The PDK used here is IHP SG13G2 with a modified .lib file: the timing, capacitance and power values were changed, while the .lef, .gds and wire RC files are unchanged. All results below are for the modified .lib, and differ from what the original PDK gives.

### src/rtl/b_resp_tracker.sv
// ---------------------------------------------------------------------------
// b_resp_tracker
// Tracks outstanding AXI writes on the master side. Issued write IDs are
// queued in order. Each B response is checked against the oldest queued ID
// and its response code. The block then reports a one-cycle completion
// pulse, keeps a saturating error count, and raises a sticky watchdog
// timeout when a response is overdue.
//
// Ports
//   i_clk, i_reset      clock; synchronous active-high reset
//   i_issue_valid/_id   write issued on AW/W, with its ID
//   o_issue_ready       tracker not full (combinational)
//   i_bvalid/o_bready   AXI B handshake (o_bready is registered)
//   i_bresp, i_bid      AXI B response code and ID
//   o_done_*            registered completion info, valid with o_done_valid
//   o_id_mismatch       pulses with o_done_valid when bid != expected ID
//   o_outstanding       number of writes awaiting a response
//   o_err_count         saturating count of failed completions
//   o_timeout           sticky watchdog flag
//   i_clear             clears o_err_count and o_timeout
// ---------------------------------------------------------------------------
module b_resp_tracker #(
    parameter int ID_W            = 4,
    parameter int MAX_OUTSTANDING = 4,
    parameter int TIMEOUT_CYCLES  = 256,
    parameter int CNT_W           = 8
) (
    input  logic                               i_clk,
    input  logic                               i_reset,
    input  logic                               i_issue_valid,
    input  logic [ID_W-1:0]                    i_issue_id,
    output logic                               o_issue_ready,
    input  logic                               i_bvalid,
    output logic                               o_bready,
    input  logic [1:0]                         i_bresp,
    input  logic [ID_W-1:0]                    i_bid,
    output logic                               o_done_valid,
    output logic [ID_W-1:0]                    o_done_id,
    output logic [1:0]                         o_done_resp,
    output logic                               o_done_ok,
    output logic                               o_id_mismatch,
    output logic [$clog2(MAX_OUTSTANDING):0]   o_outstanding,
    output logic [CNT_W-1:0]                   o_err_count,
    output logic                               o_timeout,
    input  logic                               i_clear
);

    localparam int PTR_W = $clog2(MAX_OUTSTANDING);
    localparam int OCC_W = PTR_W + 1;
    localparam int WD_W  = (TIMEOUT_CYCLES > 0) ? $clog2(TIMEOUT_CYCLES + 1) : 1;
    localparam logic [WD_W-1:0]  WD_LIMIT = WD_W'(TIMEOUT_CYCLES);
    localparam logic [OCC_W-1:0] OCC_FULL = OCC_W'(MAX_OUTSTANDING);

    logic [ID_W-1:0]  r_fifo [MAX_OUTSTANDING];
    logic [PTR_W-1:0] r_wr_ptr;
    logic [PTR_W-1:0] r_rd_ptr;
    logic [OCC_W-1:0] r_outstanding;
    logic             r_bready;
    logic             r_done_valid;
    logic [ID_W-1:0]  r_done_id;
    logic [1:0]       r_done_resp;
    logic             r_done_ok;
    logic             r_id_mismatch;
    logic [CNT_W-1:0] r_err_count;
    logic [WD_W-1:0]  r_wd_cnt;
    logic             r_timeout;

    logic             w_issue_ready;
    logic             w_push;
    logic             w_pop;
    logic [ID_W-1:0]  w_head;
    logic             w_mismatch;
    logic             w_resp_ok;
    logic             w_err_sat;
    logic             w_stall;
    logic [OCC_W-1:0] w_outstanding_next;
    logic [WD_W-1:0]  w_wd_next;
    logic             w_timeout_hit;

    // A refused issue while full is silently dropped.
    assign w_issue_ready = (r_outstanding != OCC_FULL);
    // r_bready mirrors (r_outstanding != 0), so a pop never hits an empty FIFO.
    assign w_push        = i_issue_valid && w_issue_ready;
    assign w_pop         = i_bvalid && r_bready;
    assign w_head        = r_fifo[r_rd_ptr];
    assign w_mismatch    = (i_bid != w_head);
    assign w_resp_ok     = (i_bresp[1] == 1'b0) && !w_mismatch;
    assign w_err_sat     = (r_err_count == {CNT_W{1'b1}});
    assign w_stall       = (r_outstanding != {OCC_W{1'b0}}) && !w_pop;
    assign w_timeout_hit = (TIMEOUT_CYCLES != 0) && (w_wd_next == WD_LIMIT);

    // Next outstanding count; simultaneous push and pop cancel out.
    always_comb begin
        w_outstanding_next = r_outstanding;
        case ({w_push, w_pop})
            2'b10:   w_outstanding_next = r_outstanding + OCC_W'(1);
            2'b01:   w_outstanding_next = r_outstanding - OCC_W'(1);
            default: w_outstanding_next = r_outstanding;
        endcase
    end

    // Watchdog next value: zero when idle, on a handshake or on clear;
    // otherwise count up and hold at the limit.
    always_comb begin
        w_wd_next = r_wd_cnt;
        if (TIMEOUT_CYCLES == 0) begin
            w_wd_next = {WD_W{1'b0}};
        end else if (i_clear || !w_stall) begin
            w_wd_next = {WD_W{1'b0}};
        end else if (r_wd_cnt == WD_LIMIT) begin
            w_wd_next = r_wd_cnt;
        end else begin
            w_wd_next = r_wd_cnt + WD_W'(1);
        end
    end

    // Expected-ID FIFO storage and pointers; pointers wrap naturally.
    always_ff @(posedge i_clk) begin
        if (i_reset) begin
            r_wr_ptr <= {PTR_W{1'b0}};
            r_rd_ptr <= {PTR_W{1'b0}};
            for (int i = 0; i < MAX_OUTSTANDING; i++) begin
                r_fifo[i] <= {ID_W{1'b0}};
            end
        end else begin
            if (w_push) begin
                r_fifo[r_wr_ptr] <= i_issue_id;
                r_wr_ptr         <= r_wr_ptr + PTR_W'(1);
            end
            if (w_pop) begin
                r_rd_ptr <= r_rd_ptr + PTR_W'(1);
            end
        end
    end

    // Occupancy count and registered bready.
    always_ff @(posedge i_clk) begin
        if (i_reset) begin
            r_outstanding <= {OCC_W{1'b0}};
            r_bready      <= 1'b0;
        end else begin
            r_outstanding <= w_outstanding_next;
            r_bready      <= (w_outstanding_next != {OCC_W{1'b0}});
        end
    end

    // Completion outputs: valid and mismatch pulse, data held until next completion.
    always_ff @(posedge i_clk) begin
        if (i_reset) begin
            r_done_valid  <= 1'b0;
            r_done_id     <= {ID_W{1'b0}};
            r_done_resp   <= 2'b00;
            r_done_ok     <= 1'b0;
            r_id_mismatch <= 1'b0;
        end else begin
            r_done_valid  <= w_pop;
            r_id_mismatch <= w_pop && w_mismatch;
            if (w_pop) begin
                r_done_id   <= w_head;
                r_done_resp <= i_bresp;
                r_done_ok   <= w_resp_ok;
            end
        end
    end

    // Saturating error counter; clear takes priority over an increment.
    always_ff @(posedge i_clk) begin
        if (i_reset || i_clear) begin
            r_err_count <= {CNT_W{1'b0}};
        end else if (w_pop && !w_resp_ok && !w_err_sat) begin
            r_err_count <= r_err_count + CNT_W'(1);
        end
    end

    // Watchdog counter and sticky timeout flag; clear takes priority.
    always_ff @(posedge i_clk) begin
        if (i_reset) begin
            r_wd_cnt  <= {WD_W{1'b0}};
            r_timeout <= 1'b0;
        end else begin
            r_wd_cnt <= w_wd_next;
            if (i_clear) begin
                r_timeout <= 1'b0;
            end else if (w_timeout_hit) begin
                r_timeout <= 1'b1;
            end
        end
    end

    assign o_issue_ready = w_issue_ready;
    assign o_bready      = r_bready;
    assign o_done_valid  = r_done_valid;
    assign o_done_id     = r_done_id;
    assign o_done_resp   = r_done_resp;
    assign o_done_ok     = r_done_ok;
    assign o_id_mismatch = r_id_mismatch;
    assign o_outstanding = r_outstanding;
    assign o_err_count   = r_err_count;
    assign o_timeout     = r_timeout;

endmodule

### config.mk
export PLATFORM = ihp-sg13g2
export DESIGN_NAME = b_resp_tracker
export DESIGN_NICKNAME = d
export VERILOG_FILES = /design/src/rtl/b_resp_tracker.sv
export SDC_FILE = /design/constraint.sdc
export NUM_CORES = 1
export LEC_CHECK = 0
export BUFFER_PORTS_ARGS = -buffer_cell sg13g2_buf_2
export CELL_PAD_IN_SITES_DETAIL_PLACEMENT = 1
export CELL_PAD_IN_SITES_GLOBAL_PLACEMENT = 2
export CORE_MARGIN = 20
export CORE_UTILIZATION = 43
export CTS_CLUSTER_SIZE = 6
export DETAILED_ROUTE_END_ITERATION = 10
export GPL_ROUTABILITY_DRIVEN = 0
export LIB_FILES = /design/modified/sg13g2_stdcell_typ_1p20V_25C.lib
export MAX_ROUTING_LAYER = Metal4
export PLACE_DENSITY_LB_ADDON = 0.15
export SLEW_MARGIN = 40
export SYNTH_ARGS = -nofsm -noshare
export SYNTH_HDL_FRONTEND = slang
export SYNTH_SLANG_ARGS = --single-unit
### constraint.sdc
create_clock -name i_clk -period 3.3 [get_ports i_clk]
set_input_delay 0.33 -clock i_clk [delete_from_list [all_inputs] [get_ports i_clk]]
set_output_delay 0.33 -clock i_clk [all_outputs]
set_load 0.02 [all_outputs]
### ihp-sg13g2_excerpts/config.mk
# From ihp-sg13g2/config.mk (excerpt)
# The design's config.mk overrides what is set with ?=.
export DONT_USE_CELLS += \
sg13g2_lgcp_1 \
sg13g2_sighold \
sg13g2_slgcp_1 \
sg13g2_dfrbp_2
export IO_PLACER_V ?= Metal2
export IO_PLACER_H ?= Metal3
export CORE_MARGIN ?= 17.5
export PLACE_DENSITY ?= 0.65
export MIN_ROUTING_LAYER    ?= Metal2
export MAX_ROUTING_LAYER    ?= Metal5
### ihp-sg13g2_excerpts/tech.lef
# From ihp-sg13g2/lef/sg13g2_tech.lef (excerpt)
LAYER Metal2
  TYPE ROUTING ;
  DIRECTION VERTICAL ;
  PITCH 0.48 ;
  WIDTH 0.20 ;
END Metal2
LAYER Metal3
  TYPE ROUTING ;
  DIRECTION HORIZONTAL ;
  PITCH 0.42 ;
  WIDTH 0.20 ;
END Metal3
LAYER Metal4
  TYPE ROUTING ;
  DIRECTION VERTICAL ;
  PITCH 0.48 ;
  WIDTH 0.20 ;
END Metal4
LAYER Metal5
  TYPE ROUTING ;
  DIRECTION HORIZONTAL ;
  PITCH 0.42 ;
  WIDTH 0.20 ;
END Metal5
# From ihp-sg13g2/lef/sg13g2_stdcell.lef (excerpt)
SITE CoreSite
  CLASS CORE ;
  SIZE 0.48 BY 3.78 ;
END CoreSite
### ihp-sg13g2_excerpts/setRC.tcl
# From ihp-sg13g2/setRC.tcl (excerpt)
# Resistance in kohm and capacitance in pF, per um of wire. Final timing uses extracted values instead.
set_layer_rc -layer Metal2 -resistance 2.53519E-03 -capacitance 1.69121E-04
set_layer_rc -layer Metal3 -resistance 1.54329E-03 -capacitance 1.82832E-04
set_layer_rc -layer Metal4 -resistance 6.31424E-04 -capacitance 1.66454E-04
set_layer_rc -layer Metal5 -resistance 6.84051E-04 -capacitance 8.57431E-05
set_wire_rc -signal -resistance 2.07259E-03 -capacitance 1.73072E-04
set_wire_rc -clock -resistance 2.48603E-03 -capacitance 1.44812E-04
### ihp-sg13g2_excerpts/modified/cells.lib
/* modified .lib: these are not the original PDK's values */
/* Excerpt of the modified library that the flow read. Cells: for some kinds of gate, the type with
   the most total area after synthesis of the first run. Some cells of the worst setup path after
   layout of the first run are included. Delay tables are given for some arcs of that path, cut to
   the rows and columns near its slews and loads. Where several tables fit an arc's edges, the
   slowest sets its delay; tables that set no delay on this path are left out. Further tables are
   examples, with their first few index points only. Other cells, attributes and tables are omitted.
   */
/* /design/modified/sg13g2_stdcell_typ_1p20V_25C.lib (modified) */
library (sg13g2_stdcell_typ_1p20V_25C) {
  delay_model : table_lookup;
  capacitive_load_unit (1,pf);
  leakage_power_unit : "1pW";
  time_unit : "1ns";
  voltage_unit : "1V";
  nom_voltage : 1.2;
  power_lut_template (POWER_7x7ds1) {
    variable_1 : input_transition_time;
    variable_2 : total_output_net_capacitance;
  }
  lu_table_template (TIMING_DELAY_7x7ds1) {
    variable_1 : input_net_transition;
    variable_2 : total_output_net_capacitance;
  }
  power_lut_template (passive_POWER_7x1ds1) {
    variable_1 : input_transition_time;
  }
  cell (sg13g2_a21oi_1) {
    area : 9.072;
    cell_leakage_power : 201.48;
    pin (Y) {
      direction : "output";
      function : "!((A1*A2)+B1)";
    }
    pin (A1) {
      direction : "input";
      capacitance : 0.0039181;
    }
    pin (A2) {
      direction : "input";
      capacitance : 0.00396434;
    }
    pin (B1) {
      direction : "input";
      capacitance : 0.00374178;
    }
  }
  cell (sg13g2_a221oi_1) {
    area : 14.5152;
    pin (Y) {
      direction : "output";
      function : "!((A1*A2)+(B1*B2)+C1)";
      timing () {
        related_pin : "A2";
        timing_sense : negative_unate;
        timing_type : combinational;
        when : "(A1 * !B1 * !B2 * !C1)";
        cell_fall (TIMING_DELAY_7x7ds1) {
          index_1 ("0.174, 0.3294");
          index_2 ("0.001, 0.0234");
          values ( \
            "0.107591, 0.217032", \
            "0.141846, 0.270954" \
          );
        }
      }
    }
    pin (A1) {
      direction : "input";
      capacitance : 0.00385652;
    }
    pin (A2) {
      direction : "input";
      capacitance : 0.00390321;
    }
    pin (B1) {
      direction : "input";
      capacitance : 0.00380189;
    }
    pin (B2) {
      direction : "input";
      capacitance : 0.00392677;
    }
    pin (C1) {
      direction : "input";
      capacitance : 0.00371267;
    }
  }
  cell (sg13g2_and2_1) {
    area : 9.072;
    cell_leakage_power : 170.636;
    pin (X) {
      direction : "output";
      function : "(A*B)";
      timing () {
        related_pin : "A";
        timing_sense : positive_unate;
        timing_type : combinational;
        cell_rise (TIMING_DELAY_7x7ds1) {
          index_1 ("0.0186, 0.0966, 0.174");
          index_2 ("0.001, 0.0234, 0.039");
          values ( \
            "0.0556899, 0.113469, 0.150179", \
            "0.0827292, 0.141326, 0.177972", \
            "0.100473, 0.159764, 0.1966" \
          );
        }
      }
    }
    pin (A) {
      direction : "input";
      capacitance : 0.00256799;
    }
    pin (B) {
      direction : "input";
      capacitance : 0.00256148;
    }
  }
  cell (sg13g2_buf_1) {
    area : 7.2576;
    cell_leakage_power : 175.404;
    pin (X) {
      direction : "output";
      function : "A";
      timing () {
        related_pin : "A";
        timing_sense : positive_unate;
        timing_type : combinational;
        cell_rise (TIMING_DELAY_7x7ds1) {
          index_1 ("0.0186, 0.0966");
          index_2 ("0.001, 0.0234");
          values ( \
            "0.0641142, 0.148756", \
            "0.107037, 0.192504" \
          );
        }
      }
    }
    pin (A) {
      direction : "input";
      capacitance : 0.00237656;
    }
  }
  cell (sg13g2_dfrbpq_1) {
    area : 48.9888;
    cell_leakage_power : 735.143;
    pin (Q) {
      direction : "output";
      function : "IQ";
      timing () {
        related_pin : "CLK";
        timing_sense : non_unate;
        timing_type : rising_edge;
        cell_rise (TIMING_DELAY_7x7ds1) {
          index_1 ("0.0186, 0.0966");
          index_2 ("0.039, 0.0648");
          values ( \
            "0.384064, 0.488276", \
            "0.439544, 0.543237" \
          );
        }
      }
    }
    pin (CLK) {
      direction : "input";
      capacitance : 0.00324053;
      internal_power () {
        rise_power (passive_POWER_7x1ds1) {
          index_1 ("0.0186, 0.0966");
          values ( \
            "0.00773276, 0.00746235" \
          );
        }
      }
    }
    pin (D) {
      direction : "input";
      capacitance : 0.00166096;
    }
    pin (RESET_B) {
      direction : "input";
      capacitance : 0.00595139;
    }
    ff (IQ,IQN) {
      clear : "RESET_B'";
      clocked_on : "CLK";
      next_state : "D";
    }
  }
  cell (sg13g2_inv_1) {
    area : 5.4432;
    cell_leakage_power : 151.208;
    pin (Y) {
      direction : "output";
      function : "!(A)";
      timing () {
        related_pin : "A";
        timing_sense : negative_unate;
        timing_type : combinational;
        cell_rise (TIMING_DELAY_7x7ds1) {
          index_1 ("0.0186, 0.0966, 0.174");
          index_2 ("0.001, 0.0234");
          values ( \
            "0.0222099, 0.0916887", \
            "0.0430201, 0.137569", \
            "0.053416, 0.173912" \
          );
        }
      }
    }
    pin (A) {
      direction : "input";
      capacitance : 0.00364166;
    }
  }
  cell (sg13g2_mux2_1) {
    area : 18.144;
    cell_leakage_power : 455.727;
    pin (X) {
      direction : "output";
      function : "(!S*A0)+(S*A1)";
      internal_power () {
        related_pin : "S";
        rise_power (POWER_7x7ds1) {
          index_1 ("0.0186, 0.0966");
          index_2 ("0.001, 0.0234");
          values ( \
            "0.00889523, 0.00926822", \
            "0.00880572, 0.0091598" \
          );
        }
      }
    }
    pin (A0) {
      direction : "input";
      capacitance : 0.00383716;
    }
    pin (A1) {
      direction : "input";
      capacitance : 0.00398076;
    }
    pin (S) {
      direction : "input";
      capacitance : 0.00696943;
    }
  }
  cell (sg13g2_mux4_1) {
    area : 38.1024;
    pin (X) {
      direction : "output";
      function : "(A0*(!S0*!S1))+(A1*(S0*!S1))+(A2*(!S0*S1))+(A3*(S0*S1))";
      timing () {
        related_pin : "S0";
        timing_sense : negative_unate;
        timing_type : combinational;
        when : "(A2 * !A3 * S1)";
        cell_fall (TIMING_DELAY_7x7ds1) {
          index_1 ("0.174, 0.3294, 0.6408");
          index_2 ("0.001, 0.0234");
          values ( \
            "0.316816, 0.415288", \
            "0.362155, 0.460394", \
            "0.42989, 0.528456" \
          );
        }
      }
    }
    pin (A0) {
      direction : "input";
      capacitance : 0.00383971;
    }
    pin (A1) {
      direction : "input";
      capacitance : 0.00380844;
    }
    pin (A2) {
      direction : "input";
      capacitance : 0.00383785;
    }
    pin (A3) {
      direction : "input";
      capacitance : 0.00392308;
    }
    pin (S0) {
      direction : "input";
      capacitance : 0.0113833;
    }
    pin (S1) {
      direction : "input";
      capacitance : 0.00692491;
    }
  }
  cell (sg13g2_nand2_1) {
    area : 7.2576;
    cell_leakage_power : 141.367;
    pin (Y) {
      direction : "output";
      function : "!(A*B)";
    }
    pin (A) {
      direction : "input";
      capacitance : 0.00285707;
    }
    pin (B) {
      direction : "input";
      capacitance : 0.00294834;
    }
  }
  cell (sg13g2_nand4_1) {
    area : 10.8864;
    pin (Y) {
      direction : "output";
      function : "!(A*B*C*D)";
      timing () {
        related_pin : "D";
        timing_sense : negative_unate;
        timing_type : combinational;
        cell_fall (TIMING_DELAY_7x7ds1) {
          index_1 ("0.0966, 0.174, 0.3294");
          index_2 ("0.0234, 0.039");
          values ( \
            "0.359581, 0.51199", \
            "0.388661, 0.541736", \
            "0.438979, 0.595903" \
          );
        }
      }
    }
    pin (A) {
      direction : "input";
      capacitance : 0.00284232;
    }
    pin (B) {
      direction : "input";
      capacitance : 0.00298024;
    }
    pin (C) {
      direction : "input";
      capacitance : 0.00299878;
    }
    pin (D) {
      direction : "input";
      capacitance : 0.00296935;
    }
  }
  cell (sg13g2_nor2_1) {
    area : 7.2576;
    cell_leakage_power : 195.699;
    pin (Y) {
      direction : "output";
      function : "!(A+B)";
      timing () {
        related_pin : "A";
        timing_sense : negative_unate;
        timing_type : combinational;
        cell_rise (TIMING_DELAY_7x7ds1) {
          index_1 ("0.0186, 0.0966, 0.174");
          index_2 ("0.001, 0.0234");
          values ( \
            "0.0583076, 0.240355", \
            "0.0911987, 0.283616", \
            "0.109071, 0.321362" \
          );
        }
      }
    }
    pin (A) {
      direction : "input";
      capacitance : 0.00352719;
    }
    pin (B) {
      direction : "input";
      capacitance : 0.00338611;
    }
  }
  cell (sg13g2_o21ai_1) {
    area : 9.072;
    cell_leakage_power : 164.632;
    pin (Y) {
      direction : "output";
      function : "!((A1+A2)*B1)";
      timing () {
        related_pin : "A2";
        timing_sense : negative_unate;
        timing_type : combinational;
        cell_rise (TIMING_DELAY_7x7ds1) {
          index_1 ("0.3294, 0.6408");
          index_2 ("0.001, 0.0234, 0.039");
          values ( \
            "0.157692, 0.400701, 0.531272", \
            "0.207804, 0.518457, 0.673059" \
          );
        }
      }
    }
    pin (A1) {
      direction : "input";
      capacitance : 0.00428187;
    }
    pin (A2) {
      direction : "input";
      capacitance : 0.00424256;
    }
    pin (B1) {
      direction : "input";
      capacitance : 0.00407623;
    }
  }
  cell (sg13g2_or3_1) {
    area : 12.7008;
    cell_leakage_power : 174.35;
    pin (X) {
      direction : "output";
      function : "(A+B+C)";
      timing () {
        related_pin : "A";
        timing_sense : positive_unate;
        timing_type : combinational;
        cell_rise (TIMING_DELAY_7x7ds1) {
          index_1 ("0.0186, 0.0966, 0.174");
          index_2 ("0.001, 0.0234");
          values ( \
            "0.0845689, 0.173178", \
            "0.138129, 0.227255", \
            "0.174543, 0.265099" \
          );
        }
      }
    }
    pin (A) {
      direction : "input";
      capacitance : 0.00352815;
    }
    pin (B) {
      direction : "input";
      capacitance : 0.00343758;
    }
    pin (C) {
      direction : "input";
      capacitance : 0.00326819;
    }
  }
  cell (sg13g2_tiehi) {
    area : 7.2576;
    cell_leakage_power : 85.9378;
    pin (L_HI) {
      direction : "output";
      function : "1";
    }
  }
  cell (sg13g2_xnor2_1) {
    area : 14.5152;
    cell_leakage_power : 338.895;
    pin (Y) {
      direction : "output";
      function : "!(A^B)";
      timing () {
        related_pin : "B";
        timing_sense : non_unate;
        timing_type : combinational;
        cell_rise (TIMING_DELAY_7x7ds1) {
          index_1 ("0.0186, 0.0966, 0.174");
          index_2 ("0.001, 0.0234");
          values ( \
            "0.0499684, 0.191023", \
            "0.0799654, 0.229196", \
            "0.0987783, 0.265527" \
          );
        }
      }
      internal_power () {
        related_pin : "B";
        rise_power (POWER_7x7ds1) {
          index_1 ("0.0186, 0.0966, 0.174");
          index_2 ("0.001, 0.0234");
          values ( \
            "0.00723874, 0.00720866", \
            "0.0069319, 0.00707536", \
            "0.00693698, 0.00708804" \
          );
        }
      }
    }
    pin (A) {
      direction : "input";
      capacitance : 0.00584666;
    }
    pin (B) {
      direction : "input";
      capacitance : 0.00529184;
    }
  }
}
Results with the modified .lib:
# After elaboration in Yosys (flattened, before gate mapping)
# Memories as Yosys holds them, arrays and structs flattened. A register that Yosys moved wholly into a read port is not among the register bits.
# Cells that the tools add are included.
# W data, S select, Z words.
# totals
reg_bits	35
mem_bits_rw	16
inputBits	15
out_inout_bits	23
word_cells	58
memories	1
# mem_list
name	words	width	rd	rd_clocked_by_memory_dff	wr	line	source
r_fifo	4	4	1	1	4	54	logic [ID_W-1:0] r_fifo [MAX_OUTSTANDING];
# classes
add_sub_neg	6
n_eq_ne	7
n_mux	13
bitwise_logic	1
n_reduce_logical	18
# ops
op	count
$eq A9 B9 Y1 const B	2
$mux W9	2
$add A9 B1 Y9 const B	1
$add A8 B1 Y8 const B	1
$eq A8 B8 Y1 const B	1
$logic_and A1 B1 Y1	7
$mux W1	6
$mux W2	3
$pmux W3 S2	1
$reduce_bool A3 Y1	2
$logic_not A1 Y1	5
$add A2 B1 Y2 const B	2
$mux W4	1
$ne A4 B4 Y1	1
$reduce_or A4 Y1	1
$add A3 B1 Y3 const B	1
$ne A3 B3 Y1 const B	1
$sub A3 B1 Y3 const B	1
$eq A2 B1 Y1 const B	1
$eq A2 B2 Y1 const B	1
$logic_or A1 B1 Y1	2
$reduce_or A2 Y1	1
$not A1 Y1	1

# Logic depth before layout (Yosys ltp)
# Gate-level depths: netlist of the first run.
# logic_depth
depth_word	7
mapped_depth	7
mapped_depth_nobuf	5

# Worst setup path after synthesis of the first run
# OpenSTA, ideal clock, no wires.
# synth_timing
kind	register to register
from	reg r_outstanding[1] (netlist: o_outstanding[1])
to	mem r_fifo[0][0]
setup_time_ps	181
arrival_ps	1463
t_required_ps	3119
path_slack_ps	1656
path_stages_with_launch	7
path_buffers	1
period_less_slack_ps	1644
path_cell_list	dfrbpq_1 -> buf_4 -> nor2_1 -> a21oi_2 -> inv_1 -> nor4_2 -> mux2_1
# synth_rtl
item	line	source
start, declared	57	logic [OCC_W-1:0] r_outstanding;
start signal, assigned	139	r_outstanding <= {OCC_W{1'b0}};
start signal, assigned	142	r_outstanding <= w_outstanding_next;
end, declared	54	

# Use of the excerpt's cells after synthesis of the first run
# synth_cells_by_type
lib_cell	count	area_um2
dfrbpq_1	53	2596.4
mux2_1	19	344.7
xnor2_1	14	203.2
nor2_1	25	181.4
nand2_1	23	166.9
a21oi_1	17	154.2
mux4_1	4	152.4
o21ai_1	13	117.9
nand4_1	8	87.1
a221oi_1	5	72.6
inv_1	13	70.8
buf_1	8	58.1
and2_1	6	54.4
or3_1	2	25.4
tiehi	1	7.3
other types (17)	66	727.5
all cells	277	5020.4

# Worst setup path after layout of the first run, arc by arc
# Loads are pin plus wire capacitance. Wire resistance can move a delay away from a plain table lookup.
# layout_launch
kind	register to register
launch_clk_at_ns	0.3245
# layout_path_arcs
lib_cell	arc	edge_in_out	input_wire_delay_ns	input_transition_ns	load_cap_pF	cell_delay_ns	out_arrival_ns
dfrbpq_1	CLK -> Q	rise -> rise	0.0000	0.0717	0.0618	0.5135	0.8380
mux4_1	S0 -> X	rise -> fall	0.0001	0.3685	0.0139	0.4269	1.2650
xnor2_1	B -> Y	fall -> rise	0.0002	0.0943	0.0085	0.1291	1.3943
nand4_1	D -> Y	rise -> fall	0.0001	0.1125	0.0322	0.4507	1.8450
o21ai_1	A2 -> Y	fall -> rise	0.0006	0.4608	0.0086	0.2706	2.1163
a221oi_1	A2 -> Y	rise -> fall	0.0001	0.2036	0.0050	0.1342	2.2506
# layout_capture
arrival_ns	2.2506
t_required_ns	3.4406
path_slack_ns	1.1900

Results with the modified .lib:
==> reports/qor.yml, run 1 <==
routed_wl_um: 9020
yosysWarnings: 1
die_area_um2: 21900
clk_latency_ns: 0.33
yosys.cell_types.count: 32
tap_cells: 0
via_count: 2079
htreeDepth: 3
detail-route-antenna-nets: 0
endpoint_kind: "flip-flop"
antennaDiodeCount: 0
finalInstanceArea_um2: 5800
layout_common_cells: "dfrbpq_1 (53), tiehi (53), buf_2 (37), nor2_1 (25), nand2_1 (23)"
cts-root-buf: "buf_4"
hp-class: "input port to flip-flop"
cts_resized: 0
synth_comb_area_leader: "simple AND/OR/NAND/NOR gates"
area_growth_pct: 15.6
drtIter0Drc: 106
dpl_cell_area_um2: 5660
power.leakage_nw: 469
clk_pin_slew_worst_paths_ns: 0.07
status: "complete, no violations"
netlist_area_um2: 5020
path_max_fanout: 5
route.detailed.drc: 0
fin_setup_tns_ns: 0
yosys-top-cells-area: "dfrbpq_1 (52%), mux2_1 (6.9%), xnor2_1 (4.0%)"
clockBufferDepth: 2
cts_buffers: 9
setup_violations: 0
crit_arrival_ns: 2.25
dieWidth_um: 148
wl_metal2_um: 5090
grtUsageTotal_pct: 8.00
worst_slew_pin_slew_ns: 0.482
synth_top_area_cell: "dfrbpq_1"
firstDrtPassIters: 4
dpl.hpwl_um: 7170
synthMuxAreaShare_pct: 9.90
grt_overflow: 0
post-route-period-util_pct: 63.9
drv_fanout: 0
nets: 390
port_buffers: 37
synth_simple_gate_area_share_pct: 20.0
seq_area_frac_synth_pct: 51.7
start_util_pct: 45.8
viasPerCell: 5.53
cp-start-kind: "flip-flop"
antenna_found_initial: 0
io_pins: 38
cts_tree: "done"
finalHoldViolCount: 0
rsz0062_at_grt: "no"
path_class: "flip-flop to flip-flop"
fp.coreArea_um2: 11000
synth_top_area_share_pct: 51.7
grt_start_max_net_pins: 9
drv_slew: 0
drv_cap: 0
fin_worst_skew_ns: 0.00928
grt_pass1_vias: 2238
wl_per_cell_um: 24.0
power_mw: 1.05
synth_compound_area_share_pct: 8.09
avgSynthCellArea_um2: 18.1
max-vdd-ir-drop_mv: 1.87
ys_seq_elements: 53
worstPathRequired_ns: 3.44
fillers: 746
routed-wl-metal4_um: 52
syn-instance-count: 277
grt_first_pass_wirelength_um: 14200
min_period_ns: 2.11
relSlewSlack_pct: 80.8
cts_sinks: 53
cts_setup_buffers: 0
yosys.area_share.xor_xnor_pct: 5.20
drive_gt1_share_pct: 12.8
die_y_um: 148
num_rows: 27
max_freq_mhz: 474
hold_buffers: 0
dr_wl_metal3_um: 3880
powerDensity_nw_per_um2: 180
[report_power, final]
part | switching (mW) | total, mW | internal [mW]
sequential | 0.0234 | 0.659 | 0.636
clock | 0.155 | 0.222 | 0.0659
combinational | 0.104 | 0.166 | 0.0619
total | 0.283 | 1.05 | 0.763
[layer usage]
metal   share of wire (%)  track usage [%]
Metal2                 56             14.9
Metal4               0.58                0
Metal5                  0                -
Metal3                 43             8.80
[Yosys cell counts]
| cell | instances |
|---|---|
| dfrbpq_1 | 53 |
| nor2_1 | 25 |
| nand2_1 | 23 |
| mux2_1 | 19 |
| nor2b_1 | 18 |
| a21oi_1 | 17 |
| xnor2_1 | 14 |
| inv_1 | 13 |
| o21ai_1 | 13 |
| nand3_1 | 12 |
| buf_1 | 8 |
| nand4_1 | 8 |
| nor3_1 | 8 |
| and2_1 | 6 |
| a221oi_1 | 5 |
| buf_2 | 5 |
| mux4_1 | 4 |
| xor2_1 | 4 |
| and3_1 | 3 |
| a21o_1 | 2 |
| a22oi_1 | 2 |
| and4_1 | 2 |
| buf_4 | 2 |
| nand3b_1 | 2 |
| or3_1 | 2 |
| a21oi_2 | 1 |
| buf_16 | 1 |
| nand2b_1 | 1 |
| nor4_1 | 1 |
| nor4_2 | 1 |
| or2_1 | 1 |
| tiehi | 1 |
[critical path: stages, from the launching register on]
cell      delay, ns
dfrbpq_1       0.51
mux4_1         0.43
xnor2_1        0.13
nand4_1        0.45
o21ai_1        0.27
a221oi_1       0.13
[cell families after synthesis]
family	after synthesis
other	1
muxes	23
and+or+nand+nor	113
xor gates and xnor gates	18
buffers and inverters	29
DFF	53
AOI/OAI and AO/OA	40
[final timing paths]
check,startpoint,endpoint,slack [ns],cells after the start
setup / recovery,flip-flop,o_err_count[3],1.19,5
hold / removal,i_bresp[0],o_done_resp[0],0.21,3
setup reg to reg,flip-flop,o_err_count[3],1.19,5
hold reg to reg,o_done_id[1],o_done_id[1],0.43,2
[flip-flops by register name, summed over array words and instances, names as in the netlist, 2 cells and up, named ones only]
signal         flops
r_wd_cnt           9
o_err_count        8
r_fifo            16
r_rd_ptr           2
o_outstanding      3
o_done_resp        2
o_done_id          4
r_wr_ptr           2
[area by class of cell]
| class | count | area [um^2] | share of cell area, % |
|---|---|---|---|
| clock inverters | 3 | 16.3 | 0.281 |
| clock buffers | 9 | 131 | 2.25 |
| inverters | 13 | 70.8 | 1.22 |
| flip-flops and latches | 53 | 2600 | 44.7 |
| tie cells | 53 | 385 | 6.63 |
| multi-input cells | 194 | 2170 | 37.4 |
| repair buffers | 51 | 437 | 7.53 |
[metrics by stage]
step | util, % | hold WS [ns] | setup slack, ns | std cells
after floorplan | - | 0.430 | 1.66 | 329
after global placement | 51.6 | 0.401 | 1.38 | 364
after detailed placement | 51.6 | 0.408 | 1.21 | 364
after CTS | 52.9 | 0.196 | 1.18 | 376
after global routing | 52.9 | 0.199 | 1.08 | 376
final | 52.9 | 0.209 | 1.19 | 376
(Power assumes the default switching activity.)
==> run 2: changes to the inputs <==
- CORE_UTILIZATION: 43 -> 36
- clock period: 3.3 -> 1.83 ns (I/O delays scaled with it)
Results with the modified .lib:
==> run 2 against run 1 <==
Non-clock buffer count grew 7. Clock skew is 0.0046 ns higher. Register-to-register slack lost 1.1 ns. Global-route usage decreased by 0.76 points. Worst setup slack lost 1.1 ns. Critical path type unchanged. Critical endpoint is now o_err_count[5]. Highest routed layer unchanged.
==> reports/qor.yml, run 2 (synthesized netlist as in run 1, its figures left out) <==
clk_pin_slew_worst_paths_ns: 0.08  # about the same
nets: 397  # +1.8%
dpl.cell_count: 370  # +1.6%
num_rows: 30  # +11%
finalHoldViolCount: 0  # unchanged
antennaDiodeCount: 0  # unchanged
max-vdd-ir-drop_mv: 4.06  # +120%
setup_violations: 0  # unchanged
post-route-period-util_pct: 93.3  # +29 points
power.leakage_nw: 673  # +43%
largest_reg_flops: 16  # unchanged
setup_ws_ns: 0.122  # -1.07 ns
clockBufferDepth: 2  # unchanged
worst_slew_pin_slew_ns: 0.269  # -0.214 ns
layout_commonest_cell: "tiehi"
top_register: "r_fifo"
fin_setup_tns_ns: 0  # unchanged
endpoint_kind: "flip-flop"
fin_util_pct: 44.0  # -8.9 points
hp-class: "input port to flip-flop"
cts_sinks: 53  # unchanged
cp-start-kind: "flip-flop"
path_max_fanout: 5  # unchanged
drtIter0Drc: 105  # -0.94%
place_ws_ns: -0.0826  # -1.29 ns
relSlewSlack_pct: 89.3  # +8.5 points
critPathSlowestCell: "dfrbpq_2"
crit_arrival_ns: 1.86  # -0.39 ns
tap_cells: 0  # unchanged
status: "complete, no violations"
start_util_pct: 37.6  # -8.1 points
io_pins: 38  # unchanged
area_growth_pct: 16.9
path_class: "flip-flop to flip-flop"
crit_family: "flip-flops"
routed_wl_um: 9310  # +3.2%
die_y_um: 158  # +6.8%
firstDrtPassIters: 4  # unchanged
htreeDepth: 3  # unchanged
layout.cells.non_filler: 383  # +1.9%
powerDensity_nw_per_um2: 324  # +80%
via_count: 2089  # +0.48%
power_mw: 1.90  # +82%
worstPathRequired_ns: 1.98  # -1.46 ns
antenna_found_initial: 0  # unchanged
cts_buffers: 9  # unchanged
route.detailed.drc: 0  # unchanged
hold_buffers: 0  # unchanged
cts-root-buf: "buf_4"
drv_fanout: 0  # unchanged
grt_start_max_net_pins: 9  # unchanged
grt_pass1_vias: 2259  # +0.94%
clk_latency_ns: 0.33  # about the same
detail-route-antenna-nets: 0  # unchanged
fp.coreArea_um2: 13300  # +22%
cts_tree: "done"
critPathMaxStageDelay_ns: 0.42  # -0.09 ns
port_buffers: 37  # unchanged
path_buf_inv: 1  # +1
drv_cap: 0  # unchanged
drive_gt1_share_pct: 14.4  # +1.6 points
viasPerCell: 5.45  # -1.4%
dpl.hpwl_um: 7230  # +0.83%
die_area_um2: 25000  # +14%
wl_per_cell_um: 24.3  # +1.3%
rsz0062_at_grt: "no"
path_cells: "mux4_1 -> xnor2_1 -> nand4_1 -> buf_2 -> o21ai_1 -> a221oi_1"
grt_first_pass_wirelength_um: 14400  # +1.6%
max_freq_mhz: 586  # +24%
fin_worst_skew_ns: 0.0139  # +0.00461 ns
dieWidth_um: 158  # +6.8%
grt_overflow: 0  # unchanged
min_period_ns: 1.71  # -0.402 ns
grtUsageTotal_pct: 7.24  # -0.76 points
drv_slew: 0  # unchanged
layout_common_cells: "tiehi (53), dfrbpq_1 (52), buf_2 (42), nor2_1 (25), nand2_1 (22)"
run 2: power breakdown:
| part | total [mW] | switching (mW) | internal [mW] |
|---|---|---|---|
| sequential | 1.19 | 0.0407 | 1.15 |
| combinational | 0.308 | 0.192 | 0.116 |
| clock | 0.407 | 0.288 | 0.119 |
run 2: metal layers:
layer | vias to the layer above | part of all wire, % | routed length, um | GRT usage, %
Metal1 | 1155 | - | - | -
Metal4 | 0 | 1.9 | 174 | 0.130
Metal5 | - | 0 | 0 | -
Metal2 | 905 | 54 | 4980 | 12.9
Metal3 | 29 | 45 | 4150 | 8.35
run 2: area by class of cell:
| class | instances | area (um^2) |
|---|---|---|
| Fill cell | 952 | 7470 |
| Timing Repair Buffer | 58 | 497 |
| Sequential cell | 53 | 2600 |
| Clock buffer | 9 | 131 |
| Tie cell | 53 | 385 |
| Clock inverter | 3 | 16.3 |
| Inverter | 13 | 70.8 |
| Multi-Input combinational cell | 194 | 2170 |
run 2: worst paths after layout:
kind	depth (start not counted)	end	start	slack [ns]
worst min register to register	2	o_done_id[2]	o_done_id[2]	0.43
worst max register to register	6	o_err_count[5]	flip-flop	0.12
worst max-delay path	6	o_err_count[5]	flip-flop	0.12
worst min-delay path	3	o_done_resp[0]	i_bresp[0]	0.06
run 2: per-stage QoR:
step,instance area (um^2),hold slack [ns]
floorplan,5400,0.319
global placement,5710,0.399
detailed placement,5710,0.407
CTS,5860,0.0521
global route,5870,0.0344
finish,5870,0.0623
run 2: tightest hold or removal path, cell delays in order:
cell	delay (ns)
buf_2	0.07
nand2_1	0.04
a21oi_1	0.05
run 2: timing repair:
item,CTS,global route
setup buffers,0,1
resized for setup,1,2
setup endpoints to repair,6,4
hold endpoints to repair,0,0
==> run 3: changes to the inputs <==
- CORE_UTILIZATION: 36 -> 43
- PLACE_DENSITY_LB_ADDON: 0.15 -> 0.1
- clock period: 1.83 -> 2.2 ns (I/O delays scaled with it)
Results with the modified .lib:
==> run 3 against run 2 <==
First-iteration DRC count up 11%. Total power down 17%. Clock skew down 0.0077 ns. Worst setup slack better by 0.19 ns.
==> reports/qor.yml, run 3 (synthesized netlist as in run 1, its figures left out) <==
power_mw: 1.57  # -17%
crit_arrival_ns: 2.01  # +0.15 ns
cts_tree: "done"
cts_setup_buffers: 0  # unchanged
timing.hold.worst.start: "i_bresp[0]"
relSlewSlack_pct: 79.6  # -9.7 points
grt_pass1_vias: 2313  # +2.4%
detail-route-antenna-nets: 0  # unchanged
grtUsageTotal_pct: 8.01  # +0.77 points
port_buffers: 37  # unchanged
power.leakage_nw: 470  # -30%
top_register: "r_fifo"
dpl.hpwl_um: 7020  # -2.9%
reg2reg_to: "o_err_count[3]"
drtIter0Drc: 117  # +11%
die_area_um2: 21900  # -12%
clk_pin_slew_worst_paths_ns: 0.07  # about the same
fin_setup_tns_ns: 0  # unchanged
nets: 392  # -1.3%
fin_worst_skew_ns: 0.00624  # -0.00766 ns
post-route-period-util_pct: 85.8  # -7.5 points
dieWidth_um: 148  # -6.3%
hold_end: "o_done_resp[0]"
route.detailed.drc: 0  # unchanged
status: "complete, no violations"
min_period_ns: 1.89  # +0.179 ns
fp.coreArea_um2: 11000  # -18%
setup_violations: 0  # unchanged
r2r_slack_ns: 0.31  # +0.19 ns
wl_per_cell_um: 23.5  # -3.4%
max_freq_mhz: 530  # -9.5%
area_growth_pct: 15.9
hold-worst-slack_ns: 0.107  # +0.0445 ns
clockBufferDepth: 2  # unchanged
grt_overflow: 0  # unchanged
cts_resized: 0  # -1
start_util_pct: 45.8  # +8.1 points
grt_start_max_net_pins: 9  # unchanged
routed_wl_um: 8870  # -4.7%
r2r_cells: 5  # -1
worst_slew_pin_slew_ns: 0.512  # +0.243 ns
tap_cells: 0  # unchanged
via_count: 2137  # +2.3%
finalHoldViolCount: 0  # unchanged
hold_path_depth: 3  # unchanged
max-vdd-ir-drop_mv: 3.47  # -15%
largest_reg_flops: 16  # unchanged
htreeDepth: 3  # unchanged
die_y_um: 148  # -6.3%
path_class: "flip-flop to flip-flop"
drive_gt1_share_pct: 12.7  # -1.7 points
hp-class: "input port to flip-flop"
cts_buffers: 9  # unchanged
antennaDiodeCount: 0  # unchanged
fin_util_pct: 53.0  # +9.0 points
clk_latency_ns: 0.33  # about the same
cts-root-buf: "buf_4"
powerDensity_nw_per_um2: 270  # -17%
grt_first_pass_wirelength_um: 14100  # -2.1%
drv_cap: 0  # unchanged
worstPathRequired_ns: 2.32  # +0.34 ns
cts_sinks: 53  # unchanged
num_rows: 27  # -10%
hold_buffers: 0  # unchanged
layout_common_cells: "dfrbpq_1 (53), tiehi (53), buf_2 (37), nor2_1 (25), nand2_1 (23)"
drv_slew: 0  # unchanged
firstDrtPassIters: 4  # unchanged
endpoint_kind: "flip-flop"
drv_fanout: 0  # unchanged
rsz0062_at_grt: "no"
viasPerCell: 5.65  # +3.7%
cp-start-kind: "flip-flop"
io_pins: 38  # unchanged
path_max_fanout: 6  # +1
fillers: 733  # -23%
antenna_found_initial: 0  # unchanged
run 3: worst max path at each step:
stage          cells past startpoint        endpoint
2_1_floorplan                      6    r_fifo[0][0]
3_3_place_gp                       5  o_err_count[5]
3_5_place_dp                       5  o_err_count[3]
4_1_cts                            5  o_err_count[3]
5_1_grt                            5  o_err_count[3]
6_report                           5  o_err_count[3]
run 3: metrics by stage:
step / setup WS [ns] / cells / cell area (um^2)
after floorplan: 0.556 / 329 / 5400
after global placement: 0.422 / 366 / 5670
after detailed placement: 0.343 / 366 / 5670
after CTS: 0.306 / 378 / 5820
after global routing: 0.176 / 378 / 5820
final: 0.313 / 378 / 5820
run 3: power by group:
group | switching, mW | total, mW | internal [mW]
combinational | 0.160 | 0.253 | 0.0933
sequential | 0.0330 | 0.986 | 0.953
clock | 0.235 | 0.334 | 0.0988
run 3: worst max-delay path: stages (launching register included):
cell      delay [ns]
dfrbpq_1        0.51
mux4_1          0.41
xnor2_1         0.13
and4_1          0.24
nand2_1         0.21
a221oi_1        0.18
run 3: area by class of cell:
cell class	count	area, um^2	share of cell area (%)
Timing Repair Buffer	53	452	7.76
Clock buffer	9	131	2.25
Multi-Input combinational cell	194	2170	37.3
Clock inverter	3	16.3	0.281
Sequential cell	53	2600	44.6
Inverter	13	70.8	1.22
Tie cell	53	385	6.61
run 3: routing by layer:
metal | wire, um | GRT usage, % | vias up
Metal1 | - | - | 1149
Metal2 | 4810 | 14.4 | 980
Metal3 | 3960 | 9.25 | 8
Metal4 | 96 | 0 | 0
Metal5 | 0 | - | -
